**config.mk**
```make
export PLATFORM = ihp-sg13g2
export DESIGN_NAME = param_fifo_buffer
export DESIGN_NICKNAME = d
export VERILOG_FILES = /design/src/rtl/param_fifo_buffer.sv
export SDC_FILE = /design/constraint.sdc
export NUM_CORES = 1
export LEC_CHECK = 0
export BUFFER_PORTS_ARGS = -buffer_cell sg13g2_buf_4
export CORE_UTILIZATION = 57
export CTS_CLUSTER_DIAMETER = 150
export DETAILED_ROUTE_END_ITERATION = 7
export PLACE_DENSITY = 0.77
export SYNTH_ARGS = -nofsm -noshare
export SYNTH_HDL_FRONTEND = slang
export SYNTH_SLANG_ARGS = --single-unit
```
**constraint.sdc**
```tcl
create_clock -name clock -period 1.5 [get_ports clock]
set_input_delay 0.075 -clock clock [delete_from_list [all_inputs] [get_ports clock]]
set_output_delay 0.075 -clock clock [all_outputs]
set_load 0.02 [all_outputs]
```
**src/rtl/param_fifo_buffer.sv**
```systemverilog
// Parametrised single-clock FIFO: arbitrary depth with explicit pointer wrap,
// selectable first-word fall-through or registered head, threshold and sticky error flags.
module param_fifo_buffer #(
  parameter int unsigned BUFFER_WIDTH    = 8,
  parameter int unsigned BUFFER_DEPTH    = 16,
  parameter bit          FWFT            = 1'b1,
  parameter int unsigned ALMOST_FULL_TH  = BUFFER_DEPTH - 2,
  parameter int unsigned ALMOST_EMPTY_TH = 2,
  parameter int unsigned CW              = $clog2(BUFFER_DEPTH + 1)
) (
  input  logic                    clock,
  input  logic                    reset,
  input  logic                    push,
  input  logic                    pull,
  input  logic                    flush,
  input  logic [BUFFER_WIDTH-1:0] tail,
  output logic [BUFFER_WIDTH-1:0] head,
  output logic                    head_valid,
  output logic [CW-1:0]           counter,
  output logic                    full,
  output logic                    empty,
  output logic                    almost_full,
  output logic                    almost_empty,
  output logic                    overflow,
  output logic                    underflow
);

  localparam int unsigned PW       = $clog2(BUFFER_DEPTH);
  localparam logic [PW-1:0] LAST_PTR = PW'(BUFFER_DEPTH - 1);
  localparam logic [CW-1:0] FULL_CNT = CW'(BUFFER_DEPTH);

  logic [BUFFER_WIDTH-1:0] mem [BUFFER_DEPTH];
  logic [PW-1:0]           wr_ptr_q;
  logic [PW-1:0]           rd_ptr_q;
  logic [CW-1:0]           cnt_q;
  logic [BUFFER_WIDTH-1:0] head_q;
  logic                    head_valid_q;
  logic                    overflow_q;
  logic                    underflow_q;
  logic                    push_ok;
  logic                    pull_ok;

  // Wrap at the last physical slot rather than relying on power-of-two rollover.
  function automatic logic [PW-1:0] ptr_inc(input logic [PW-1:0] p);
    return (p == LAST_PTR) ? '0 : p + PW'(1);
  endfunction

  assign full         = (cnt_q == FULL_CNT);
  assign empty        = (cnt_q == '0);
  assign almost_full  = (32'(cnt_q) >= ALMOST_FULL_TH);
  assign almost_empty = (32'(cnt_q) <= ALMOST_EMPTY_TH);
  assign counter      = cnt_q;
  assign overflow     = overflow_q;
  assign underflow    = underflow_q;

  // A pull frees a slot in the same edge, so a full FIFO still takes a paired push.
  assign pull_ok = pull & ~empty;
  assign push_ok = push & (~full | pull_ok);

  // Storage is not reset; pointers alone define which entries are live.
  always_ff @(posedge clock) begin
    if (!flush && push_ok) begin
      mem[wr_ptr_q] <= tail;
    end
  end

  always_ff @(posedge clock or negedge reset) begin
    if (!reset) begin
      wr_ptr_q     <= '0;
      rd_ptr_q     <= '0;
      cnt_q        <= '0;
      head_q       <= '0;
      head_valid_q <= 1'b0;
      overflow_q   <= 1'b0;
      underflow_q  <= 1'b0;
    end else if (flush) begin
      wr_ptr_q     <= '0;
      rd_ptr_q     <= '0;
      cnt_q        <= '0;
      head_valid_q <= 1'b0;
      overflow_q   <= 1'b0;
      underflow_q  <= 1'b0;
    end else begin
      if (push_ok) begin
        wr_ptr_q <= ptr_inc(wr_ptr_q);
      end
      if (pull_ok) begin
        rd_ptr_q <= ptr_inc(rd_ptr_q);
        head_q   <= mem[rd_ptr_q];
      end
      head_valid_q <= pull_ok;
      case ({push_ok, pull_ok})
        2'b10:   cnt_q <= cnt_q + CW'(1);
        2'b01:   cnt_q <= cnt_q - CW'(1);
        default: cnt_q <= cnt_q;
      endcase
      if (push && !push_ok) begin
        overflow_q <= 1'b1;
      end
      if (pull && !pull_ok) begin
        underflow_q <= 1'b1;
      end
    end
  end

  // Fall-through head reads the array directly; it is forced to zero while nothing is stored.
  assign head       = FWFT ? (empty ? '0 : mem[rd_ptr_q]) : head_q;
  assign head_valid = FWFT ? ~empty : head_valid_q;

endmodule

```
After elaboration in Yosys (flattened, before gate mapping)
Memories as Yosys holds them, arrays and structs flattened. Index checks and enable logic that the tools add are counted.

Bits in registers: 15. Output and inout bits: 20. Bits in read-only memories: 0. Word-level logic and storage cells: 49. Latch bits: 0. Memories: 1. Input port bits: 13. RAM bits: 128.

Memories: mem (depth 16, bits a word 8, read ports 1, clocked after Yosys merged registers in 0, wr ports 1, line 32) `logic [BUFFER_WIDTH-1:0] mem [BUFFER_DEPTH];`.

Eq/ne operators: 5. Add/sub/neg operators: 4. Muxes and demuxes: 15. Reductions and logical operators: 12. $lt $le $gt $ge: 2. Bitwise gates (word level): 5. Shift operators: 0. Multiply operators: 0. Divide/modulo/power cells: 0.

Operators by type and width (number): two-way mux 4 bit (6); case mux 5 bit (2 select lines) (1); adder 4 x 1 -> 4 bit, second input constant (2); == test 4 bit, second input constant (2); two-way mux 8 bit (1); nonzero test 2 bit (4); two-way mux 1 bit (6); adder 5 x 1 -> 5 bit, second input constant (1); == test 5 bit, second input constant (1); greater-or-equal comparator 5 x 4 -> 1 bit, second input constant (1); <= comparator 5 x 2 -> 1 bit, second input constant (1); zero test 5 bit (1); two-way mux 5 bit (1); subtractor 5 x 1 -> 5 bit, second input constant (1); logical AND 1 bit (3); zero test 1 bit (3); nonzero test 3 bit (1); bitwise AND 1 bit (2); == test 2 x 1 -> 1 bit, second input constant (1); == test 2 bit, second input constant (1); inverter 1 bit (2); bitwise OR 1 bit (1).

Logic depth before layout (Yosys ltp)
Gate-level depths: netlist of the first run.

Depth in word-level cells: 9. Mapped depth: 7.

Worst setup path before layout of the first run
No wires, ideal clock.

Kind: flip-flop to flip-flop. From: register cnt_q[1] (netlist: counter[1]). To: register rd_ptr_q[1]. Stages on the path, launching flop included: 8. Setup slack: 0.185 ns. Buffers on the path: 2. Arrival: 1.189 ns. Data required time: 1.374 ns. Cell sequence: dfrbpq_1 > buf_2 > or4_1 > buf_4 > nor2_1 > inv_1 > nand4_1 > a21oi_1.

Cells in the longest elaborated chain, start to end: 4.

RTL lines: start: declaration (line 35) `logic [CW-1:0] cnt_q;`; start signal: assignment (line 93) `2'b10: cnt_q <= cnt_q + CW'(1);`; start signal: assignment (line 94) `2'b01: cnt_q <= cnt_q - CW'(1);`; start signal: assignment (line 95) `default: cnt_q <= cnt_q;`; zero test 5 bit (line 49) `assign empty = (cnt_q == '0);`; named net empty (line 21) `output logic empty,`; inverter 1 bit; named net head_valid (line 18) `output logic head_valid,`; bitwise AND 1 bit (line 57) `assign pull_ok = pull & ~empty;`; nonzero test 2 bit (no source line); end signal: assignment (line 88) `rd_ptr_q <= ptr_inc(rd_ptr_q);`; end: declaration (line 34) `logic [PW-1:0] rd_ptr_q;`.

The timed path passes the listed nets, and every way through them passes these cells. A chain may end at the register's enable or synchronous reset.

Final worst setup path of the first run
From: register rd_ptr_q[0]. To: output port head[7].

Cells in the longest elaborated chain, start to end: 2.

RTL lines: memory (16 x 8 bit); two-way mux 8 bit (line 107) `assign head = FWFT ? (empty ? '0 : mem[rd_ptr_q]) : head_q;`; end: declaration (line 17) `output logic [BUFFER_WIDTH-1:0] head,`.

No other way between the ends.

==> flow_summary.ini, run 1 <==
[pwr]
swShare = 0.170
finalPower_mw = 11.4
p_leak_nw = 457
p_per_area_nw_per_um2 = 708
power_frac_seq = 0.499
max-vdd-ir-drop_v = 0.00619
pwr-share-comb = 0.098
internal_power_mw = 9.44
p_switching_mw = 1.93
clockPowerShare = 0.403

[logic_synthesis]
ys_types = 29
synth_area_per_cell_um2 = 25.5
synthMuxAreaShare = 0.311
ys_seq_area_frac = 0.561
yosys.area_share.xor_xnor = 0.00232
synthTopCellsByCount = dfrbpq_1, mux2_1, mux4_1
synth_compound_area_frac = 0.0202
ys_top_cells_by_area = dfrbpq_1, mux2_1, mux4_1
yosys_warnings = 1
synth_comb_area_leader = multiplexers
synth_top_area_share = 0.561
synth_top_cell_by_area = dfrbpq_1
synth.cell_area_um2 = 12500
yosysMostFrequentCell = dfrbpq_1
synthCells = 490
synth-main-ff-cell = dfrbpq_1
synth-simple-area-share = 0.0635
yosys_register_bits = 143

[status]
status = finished, violations left
failed_checks = fanout limit

[hold_path]
hold_path_class = input pin to register

[setup_path]
setup.worst_path.end_class = primary output
start_kind = register
worstPathArrival_ns = 1.39
crit_fanout = 6
crit_required_ns = 1.42
critPathKind = register to primary output

[timing]
setup-violations-final = 0
setup_tns_ns = 0
maxSlewViolCount = 0
drv_fanout = 1
fin_crit_ns = 1.46
hold_slack_ns = 0.0166
slew_headroom = 0.818
finalHoldViolations = 0
worst_clock_skew_ns = 0.00475
rsz0062_at_grt = true
tightest_slew_ns = 0.456
fin_crit_sh = 0.976
fmax_mhz = 683

[die]
initial_utilization = 0.590
die-height_um = 183
core_um2 = 21200
die_area_um2 = 33500
rows = 38
die_w_um = 183
ios = 33
tapCellCount = 0

[global_route]
grt_first_pass_wirelength_mm = 34.7
grt_pass1_vias = 4852
grt_max_degree = 17
grt_antenna_before_repair = 0
track_usage = 0.0917
overflow = 0

[layout]
final_util = 0.758
multi_input_area_um2 = 4990
areaGrowthSynthToFinish_pct = 28.5
drive_gt1_frac = 0.165
n_antenna_cell = 0
fillers = 799
finalNetCount = 746
final_area_um2 = 16000
seqCellArea_um2 = 7010

[routing]
wl_per_cell_um = 29.6
wl_metal4_um = 396
drt-initial-drc-count = 230
viasPerCell = 5.92
ant_nets = 0
num_vias = 4420
drc = 0
dr.pass1.iters = 4
routed_wl_mm = 22.1
wl_metal3_mm = 9.59
drt-metal2-wl_mm = 12.1

[clock_tree]
cts_tree = built
insertion_delay_ns = 0.36
cts_num_sinks = 143
htreeDepth = 5
clkSlewWorstSetupHoldPaths_ns = 0.02
clockRootBuffer = buf_8
cts_buffers = 49
cts_max_path_buffers = 3

[placement]
hpwl_mm = 15.8
dpl_cell_area_um2 = 14000
gp_congestion = 0.436
io_buffers = 32

[run]
cap_violations = 0
[layout make-up]
cell class              instances  share of cell area
clock buffers                  49              0.0937
flip-flops and latches        143               0.437
tie cells                     128              0.0579
repair buffers                118              0.0925
inverters                       8             0.00283
clock inverters                15             0.00509
multi-input cells             285               0.311
[registers in the layout, indices dropped and copies added (netlist names)]
name       cells
mem          128
counter        5
rd_ptr_q       4
wr_ptr_q       4
overflow       1
underflow      1
[what timing repair did]
action	CTS	global route
cloned	0	0
gates resized for setup	24	17
hold endpoints to repair	25	0
pin swaps	1	3
hold buffers	9	0
setup buffers	1	6
setup endpoints to repair	16	52
[kinds of logic after synthesis]
kind of cell,count (synthesis)
compound gates,27
xor+xnor,2
buf+inv,61
flops,143
mux,170
other cells,1
simple gates,86
[stage by stage]
stage                     setup WS (ns)  cells
after global placement           0.0207    666
after global routing            -0.0530    746
after CTS                      -0.00624    740
after detailed placement        -0.0167    666
after floorplan                   0.185    617
final                            0.0355    746
[cells in the final DEF, fill, tap and decap left out, types with 2 or more instances in the layout]
cell type,instances
and3_1,2
and2_1,12
dlygate4sd3_1,9
mux4_1,40
mux2_1,130
o21ai_1,10
xnor2_1,2
or2_1,2
buf_4,35
tiehi,128
a22oi_1,2
buf_1,45
buf_2,17
buf_8,42
inv_1,22
nand2_1,15
nor2b_1,12
nor3_1,8
or3_1,4
nand3_1,6
nor2_1,8
dfrbpq_1,140
nor4_2,3
a21oi_1,14
dfrbpq_2,3
nand4_1,2
nand2b_1,6
buf_16,19
[final timing paths]
check / startpoint / end / slack, ns / cells after the start
max: rd_ptr_q[0]$_DFFE_PN0P_ / head[7] / 0.04 / 6
min: push / wr_ptr_q[3]$_DFFE_PN0P_ / 0.02 / 4
max reg2reg: counter[3]$_DFFE_PN0P_ / mem[9][1]$_DFFE_PP_ / 0.14 / 7
min reg2reg: underflow$_DFFE_PN0P_ / underflow$_DFFE_PN0P_ / 0.29 / 2
max in group asynchronous: reset / wr_ptr_q[0]$_DFFE_PN0P_ / 0.87 / 3
min in group asynchronous: reset / underflow$_DFFE_PN0P_ / 0.31 / 2
[power by group through the flow]
stage	Clock (mW)	Sequential, mW	Combinational [mW]
after global routing	4.79	5.70	1.19
final	4.58	5.67	1.11
after global placement	0	5.70	0.982
after CTS	4.58	5.67	1.08
after detailed placement	0	5.71	0.999
after floorplan	0	5.68	0.744
[critical path, cell delays in order (launching register included)]
cell,delay (ns)
dfrbpq_2,0.21
buf_16,0.10
buf_1,0.09
mux4_1,0.23
mux4_1,0.22
and2_1,0.09
buf_4,0.08
[routing by layer]
layer | share of wire | GRT usage | up-vias
Metal1 | - | - | 2301
Metal2 | 0.55 | 0.234 | 2047
Metal5 | 0 | 0 | -
Metal4 | 0.018 | 0 | 0
Metal3 | 0.43 | 0.142 | 72
Power figures use the tool's default switching activity.
==> inputs of run 2 (changes only) <==
Settings changed: CORE_ASPECT_RATIO set to 0.8.
==> flow_summary.ini, run 2 (synthesis gave the netlist of run 1 again) <==
[pwr]
power_frac_seq = 0.502
p_leak_nw = 469
p_per_area_nw_per_um2 = 712
max-vdd-ir-drop_v = 0.0107
clockPowerShare = 0.403
p_switching_mw = 1.91
internal_power_mw = 9.41
pwr-share-comb = 0.094
swShare = 0.169

[timing]
fin_crit_sh = 0.988
fmax_mhz = 675
setup_tns_ns = 0
setup_ws_ns = 0.0185
worst_clock_skew_ns = 0.00682
slew_headroom = 0.790
finalHoldViolations = 0
rsz0062_at_grt = true
tightest_slew_ns = 0.527
fin_crit_ns = 1.48
maxSlewViolCount = 0
setup-violations-final = 0
drv_fanout = 1

[layout]
areaGrowthSynthToFinish_pct = 27.3
final_common_cell = dfrbpq_1
final_cells = 738
largest_reg_flops = 128
final_cell_mix = dfrbpq_1, mux2_1, tiehi
drive_gt1_frac = 0.150
n_antenna_cell = 0
fillers = 791
final_util = 0.749
largest-register = mem
finalNetCount = 738
final_area_um2 = 15900

[placement]
place_inst = 659
dpl_cell_area_um2 = 14000
gp_congestion = 0.436
io_buffers = 32
hpwl_mm = 15.8
pre_cts_ws_ns = 0.0590

[die]
rows = 34
die_w_um = 200
core_um2 = 21200
die-height_um = 167
initial_utilization = 0.588
tapCellCount = 0
ios = 33
die_area_um2 = 33600

[global_route]
grt_first_pass_wirelength_mm = 34.9
track_usage = 0.0914
grt_antenna_before_repair = 0
grt_max_degree = 17
overflow = 0
grt_pass1_vias = 4878

[hold_path]
hold_start = pull
hold_path_class = input pin to register
hold_end = rd_ptr_q[1]$_DFFE_PN0P_
whs_path_depth = 4

[setup_path]
regToRegSetupSlack_ns = 0.08
setup.worst_path.end_class = primary output
critPathKind = register to primary output
r2r_start = counter[0]$_DFFE_PN0P_
worstPathArrival_ns = 1.41
r2r_cells = 7
r2r_end = mem[13][3]$_DFFE_PP_
start_kind = register
crit_fanout = 8
crit_start = rd_ptr_q[0]$_DFFE_PN0P_
crit_required_ns = 1.42

[routing]
wl_metal3_mm = 10.1
drt-initial-drc-count = 219
drt-metal2-wl_mm = 11.8
routed_wl_mm = 22.1
num_vias = 4393
viasPerCell = 5.95
dr.pass1.iters = 4
drc = 0
ant_nets = 0
wl_metal4_um = 187
wl_per_cell_um = 30.0

[clock_tree]
cts_num_sinks = 143
cts_buffers = 49
cts_max_path_buffers = 3
htreeDepth = 5
cts_tree = built
clockRootBuffer = buf_8
clkSlewWorstSetupHoldPaths_ns = 0.03
insertion_delay_ns = 0.37

[run]
cap_violations = 0

[status]
status = finished, violations left
failed_checks = fanout limit
[run 2: changes by cell type in the layout (fill, tap and decap cells not counted), sizes merged]
cell | before | now
buf | 158 | 150
[run 2: worst max-delay path by stage]
| stage | endpoint | slack (ns) | cells after the start |
|---|---|---|---|
| 5_1_grt | head[7] | -0.07 | 6 |
| 3_5_place_dp | mem[13][3]$_DFFE_PP_ | 0.06 | 5 |
| 6_report | head[5] | 0.02 | 6 |
| 3_3_place_gp | head[1] | 0.09 | 5 |
| 2_1_floorplan | rd_ptr_q[1]$_DFFE_PN0P_ | 0.19 | 7 |
| 4_1_cts | head[7] | -0.02 | 6 |
[run 2: timing repair]
| item | CTS | global route |
|---|---|---|
| setup buffers | 2 | 4 |
| gates resized for setup | 15 | 8 |
| hold endpoints to repair | 30 | 0 |
| pin swaps | 1 | 2 |
| hold buffers | 9 | 0 |
| setup endpoints to repair | 8 | 16 |
[run 2: routing by layer]
layer | vias to the layer above | part of all wire | GRT usage
Metal5 | - | 0.000045 | 0
Metal4 | 2 | 0.0085 | 0
Metal3 | 51 | 0.46 | 0.152
Metal2 | 2057 | 0.53 | 0.219
Metal1 | 2283 | - | -
[run 2: power by group through the flow]
stage / clock (mW) / combinational (mW) / sequential, mW
global placement: 0 / 0.968 / 5.72
detailed placement: 0 / 0.984 / 5.73
global route: 4.80 / 1.14 / 5.71
CTS: 4.59 / 1.05 / 5.69
finish: 4.57 / 1.07 / 5.69
floorplan: 0 / 0.744 / 5.68
[run 2: layout make-up]
type | instances | area (um^2) | area share
clock buffer | 49 | 1500 | 0.0946
clock inverter | 15 | 81.6 | 0.00514
inverter | 8 | 43.5 | 0.00274
multi-input combinational | 285 | 4970 | 0.313
sequential | 143 | 7010 | 0.441
tie | 128 | 929 | 0.0584
timing repair buffer | 110 | 1350 | 0.0850
[run 2: critical path: stages, from the launching register on]
cell and delay, ns:
dfrbpq_2 0.20, buf_16 0.09, buf_16 0.08, mux4_1 0.28, mux4_1 0.21, and2_1 0.09
buf_4 0.08
[run 2: through the flow]
| step | hold slack, ns | total power, mW |
|---|---|---|
| after floorplan | 0.172 | 6.42 |
| after global placement | 0.228 | 6.69 |
| after detailed placement | 0.232 | 6.72 |
| after CTS | 0.0496 | 11.3 |
| after global routing | 0.0516 | 11.7 |
| final | 0.0686 | 11.3 |
==> inputs of run 3 (changes only) <==
Settings changed: RECOVER_POWER set to 100.
==> flow_summary.ini, run 3 (synthesis gave the netlist of run 1 again) <==
[status]
status = finished, violations left
failed_checks = fanout limit

[clock_tree]
htreeDepth = 5
clockRootBuffer = buf_8
cts_tree = built
cts_num_sinks = 143
cts_buffers = 49
cts_max_path_buffers = 3
insertion_delay_ns = 0.37
clkSlewWorstSetupHoldPaths_ns = 0.03

[routing]
ant_nets = 0
drc = 0
wl_per_cell_um = 29.9
routed_wl_mm = 22.1
viasPerCell = 5.98
dr.pass1.iters = 4
num_vias = 4415
drt-initial-drc-count = 248

[setup_path]
critPathKind = register to primary output
start_kind = register
path_cells = buf_16 -> buf_16 -> mux4_1 -> mux4_1 -> and2_1 -> buf_4
crit_fanout = 8
critPathMaxStageDelay_ns = 0.28
slowest_stage = mux4_1
setup.worst_path.end_class = primary output
crit_required_ns = 1.42
worstPathArrival_ns = 1.40

[placement]
io_buffers = 32
place_inst = 659
hpwl_mm = 15.8
gp_congestion = 0.436

[global_route]
track_usage = 0.0914
grt_first_pass_wirelength_mm = 34.9
overflow = 0
grt_antenna_before_repair = 0
grt_pass1_vias = 4878
grt_max_degree = 17

[layout]
drive_gt1_frac = 0.138
areaGrowthSynthToFinish_pct = 26.8
fillers = 798
n_antenna_cell = 0
largest_reg_flops = 128
finalNetCount = 738
final_common_cell = dfrbpq_1
final_cell_mix = dfrbpq_1, mux2_1, tiehi
largest-register = mem
final_cells = 738

[timing]
finalHoldViolations = 0
rsz0062_at_grt = true
setup-violations-final = 0
worst_clock_skew_ns = 0.00696
drv_fanout = 1
fmax_mhz = 676
tightest_slew_ns = 0.541
slew_headroom = 0.784
maxSlewViolCount = 0
fin_crit_ns = 1.48
fin_crit_sh = 0.987

[die]
die_area_um2 = 33600
die-height_um = 167
ios = 33
rows = 34
initial_utilization = 0.588
tapCellCount = 0
core_um2 = 21200
die_w_um = 200

[run]
cap_violations = 0

[pwr]
finalPower_mw = 11.3
p_leak_nw = 469
max-vdd-ir-drop_v = 0.0107
p_per_area_nw_per_um2 = 714

[hold_path]
hold_path_class = input pin to register
## run 3: cell count changes in the layout (fill, tap and decap cells not counted), sizes merged
cell,change
buf,-1
dlygate4sd2,+1
## run 3: cell type report
cell class                      instances  area (um^2)  area share
Clock inverter                         15         81.6     0.00515
Timing Repair Buffer                  110         1300      0.0821
Clock buffer                           49         1500      0.0949
Sequential cell                       143         7010       0.443
Tie cell                              128          929      0.0586
Inverter                                8         43.5     0.00275
Multi-Input combinational cell        285         4970       0.314
## run 3: worst paths after layout
path,end,startpoint,slack [ns],cells past startpoint
max,head[5],rd_ptr_q[0]$_DFFE_PN0P_,0.02,6
min in group asynchronous,counter[4]$_DFFE_PN0P_,reset,0.44,2
max reg2reg,mem[13][3]$_DFFE_PP_,counter[1]$_DFFE_PN0P_,0.06,7
max in group asynchronous,rd_ptr_q[0]$_DFFE_PN0P_,reset,0.84,3
min reg2reg,overflow$_DFFE_PN0P_,overflow$_DFFE_PN0P_,0.30,2
min,rd_ptr_q[1]$_DFFE_PN0P_,pull,0.07,4
## run 3: stage by stage
step / area (um^2) / hold slack [ns] / setup slack, ns / util / setup TNS, ns
final: 15800 / 0.0692 / 0.0200 / 0.746 / 0
after CTS: 15800 / 0.0496 / -0.0221 / 0.746 / -0.0507
after detailed placement: 14000 / 0.232 / 0.0590 / 0.658 / 0
after floorplan: 13400 / 0.172 / 0.185 / - / 0
after global placement: 14000 / 0.228 / 0.0885 / 0.658 / 0
after global routing: 15800 / 0.0516 / -0.0669 / 0.746 / -0.852
## run 3: where the power goes
part / switching [mW] / internal [mW]
clock network: 1.38 / 3.19
registers: 0.117 / 5.57
logic: 0.414 / 0.644
total: 1.91 / 9.40
## run 3: per-layer routing
| layer | up-vias | wire [um] | global-route usage | part of all wire |
|---|---|---|---|---|
| Metal5 | - | 6 | 0 | 0.00027 |
| Metal4 | 4 | 234 | 0 | 0.011 |
| Metal3 | 68 | 10200 | 0.152 | 0.46 |
| Metal2 | 2059 | 11700 | 0.219 | 0.53 |
| Metal1 | 2284 | - | - | - |
## run 3: timing repair
item / 4_1_cts / 5_1_grt
pin swaps: 1 / 2
setup buffers: 2 / 4
gates resized for setup: 15 / 8
setup endpoints to repair: 8 / 16
hold buffers: 9 / 0
hold endpoints to repair: 30 / 0
## run 3: worst max-delay path: cells and delay by family (launching register included)
family,cells,cell delay [ns]
flip-flops,1,0.20
buffers and inverters,3,0.25
AND/OR/NAND/NOR,1,0.09
multiplexers,2,0.49
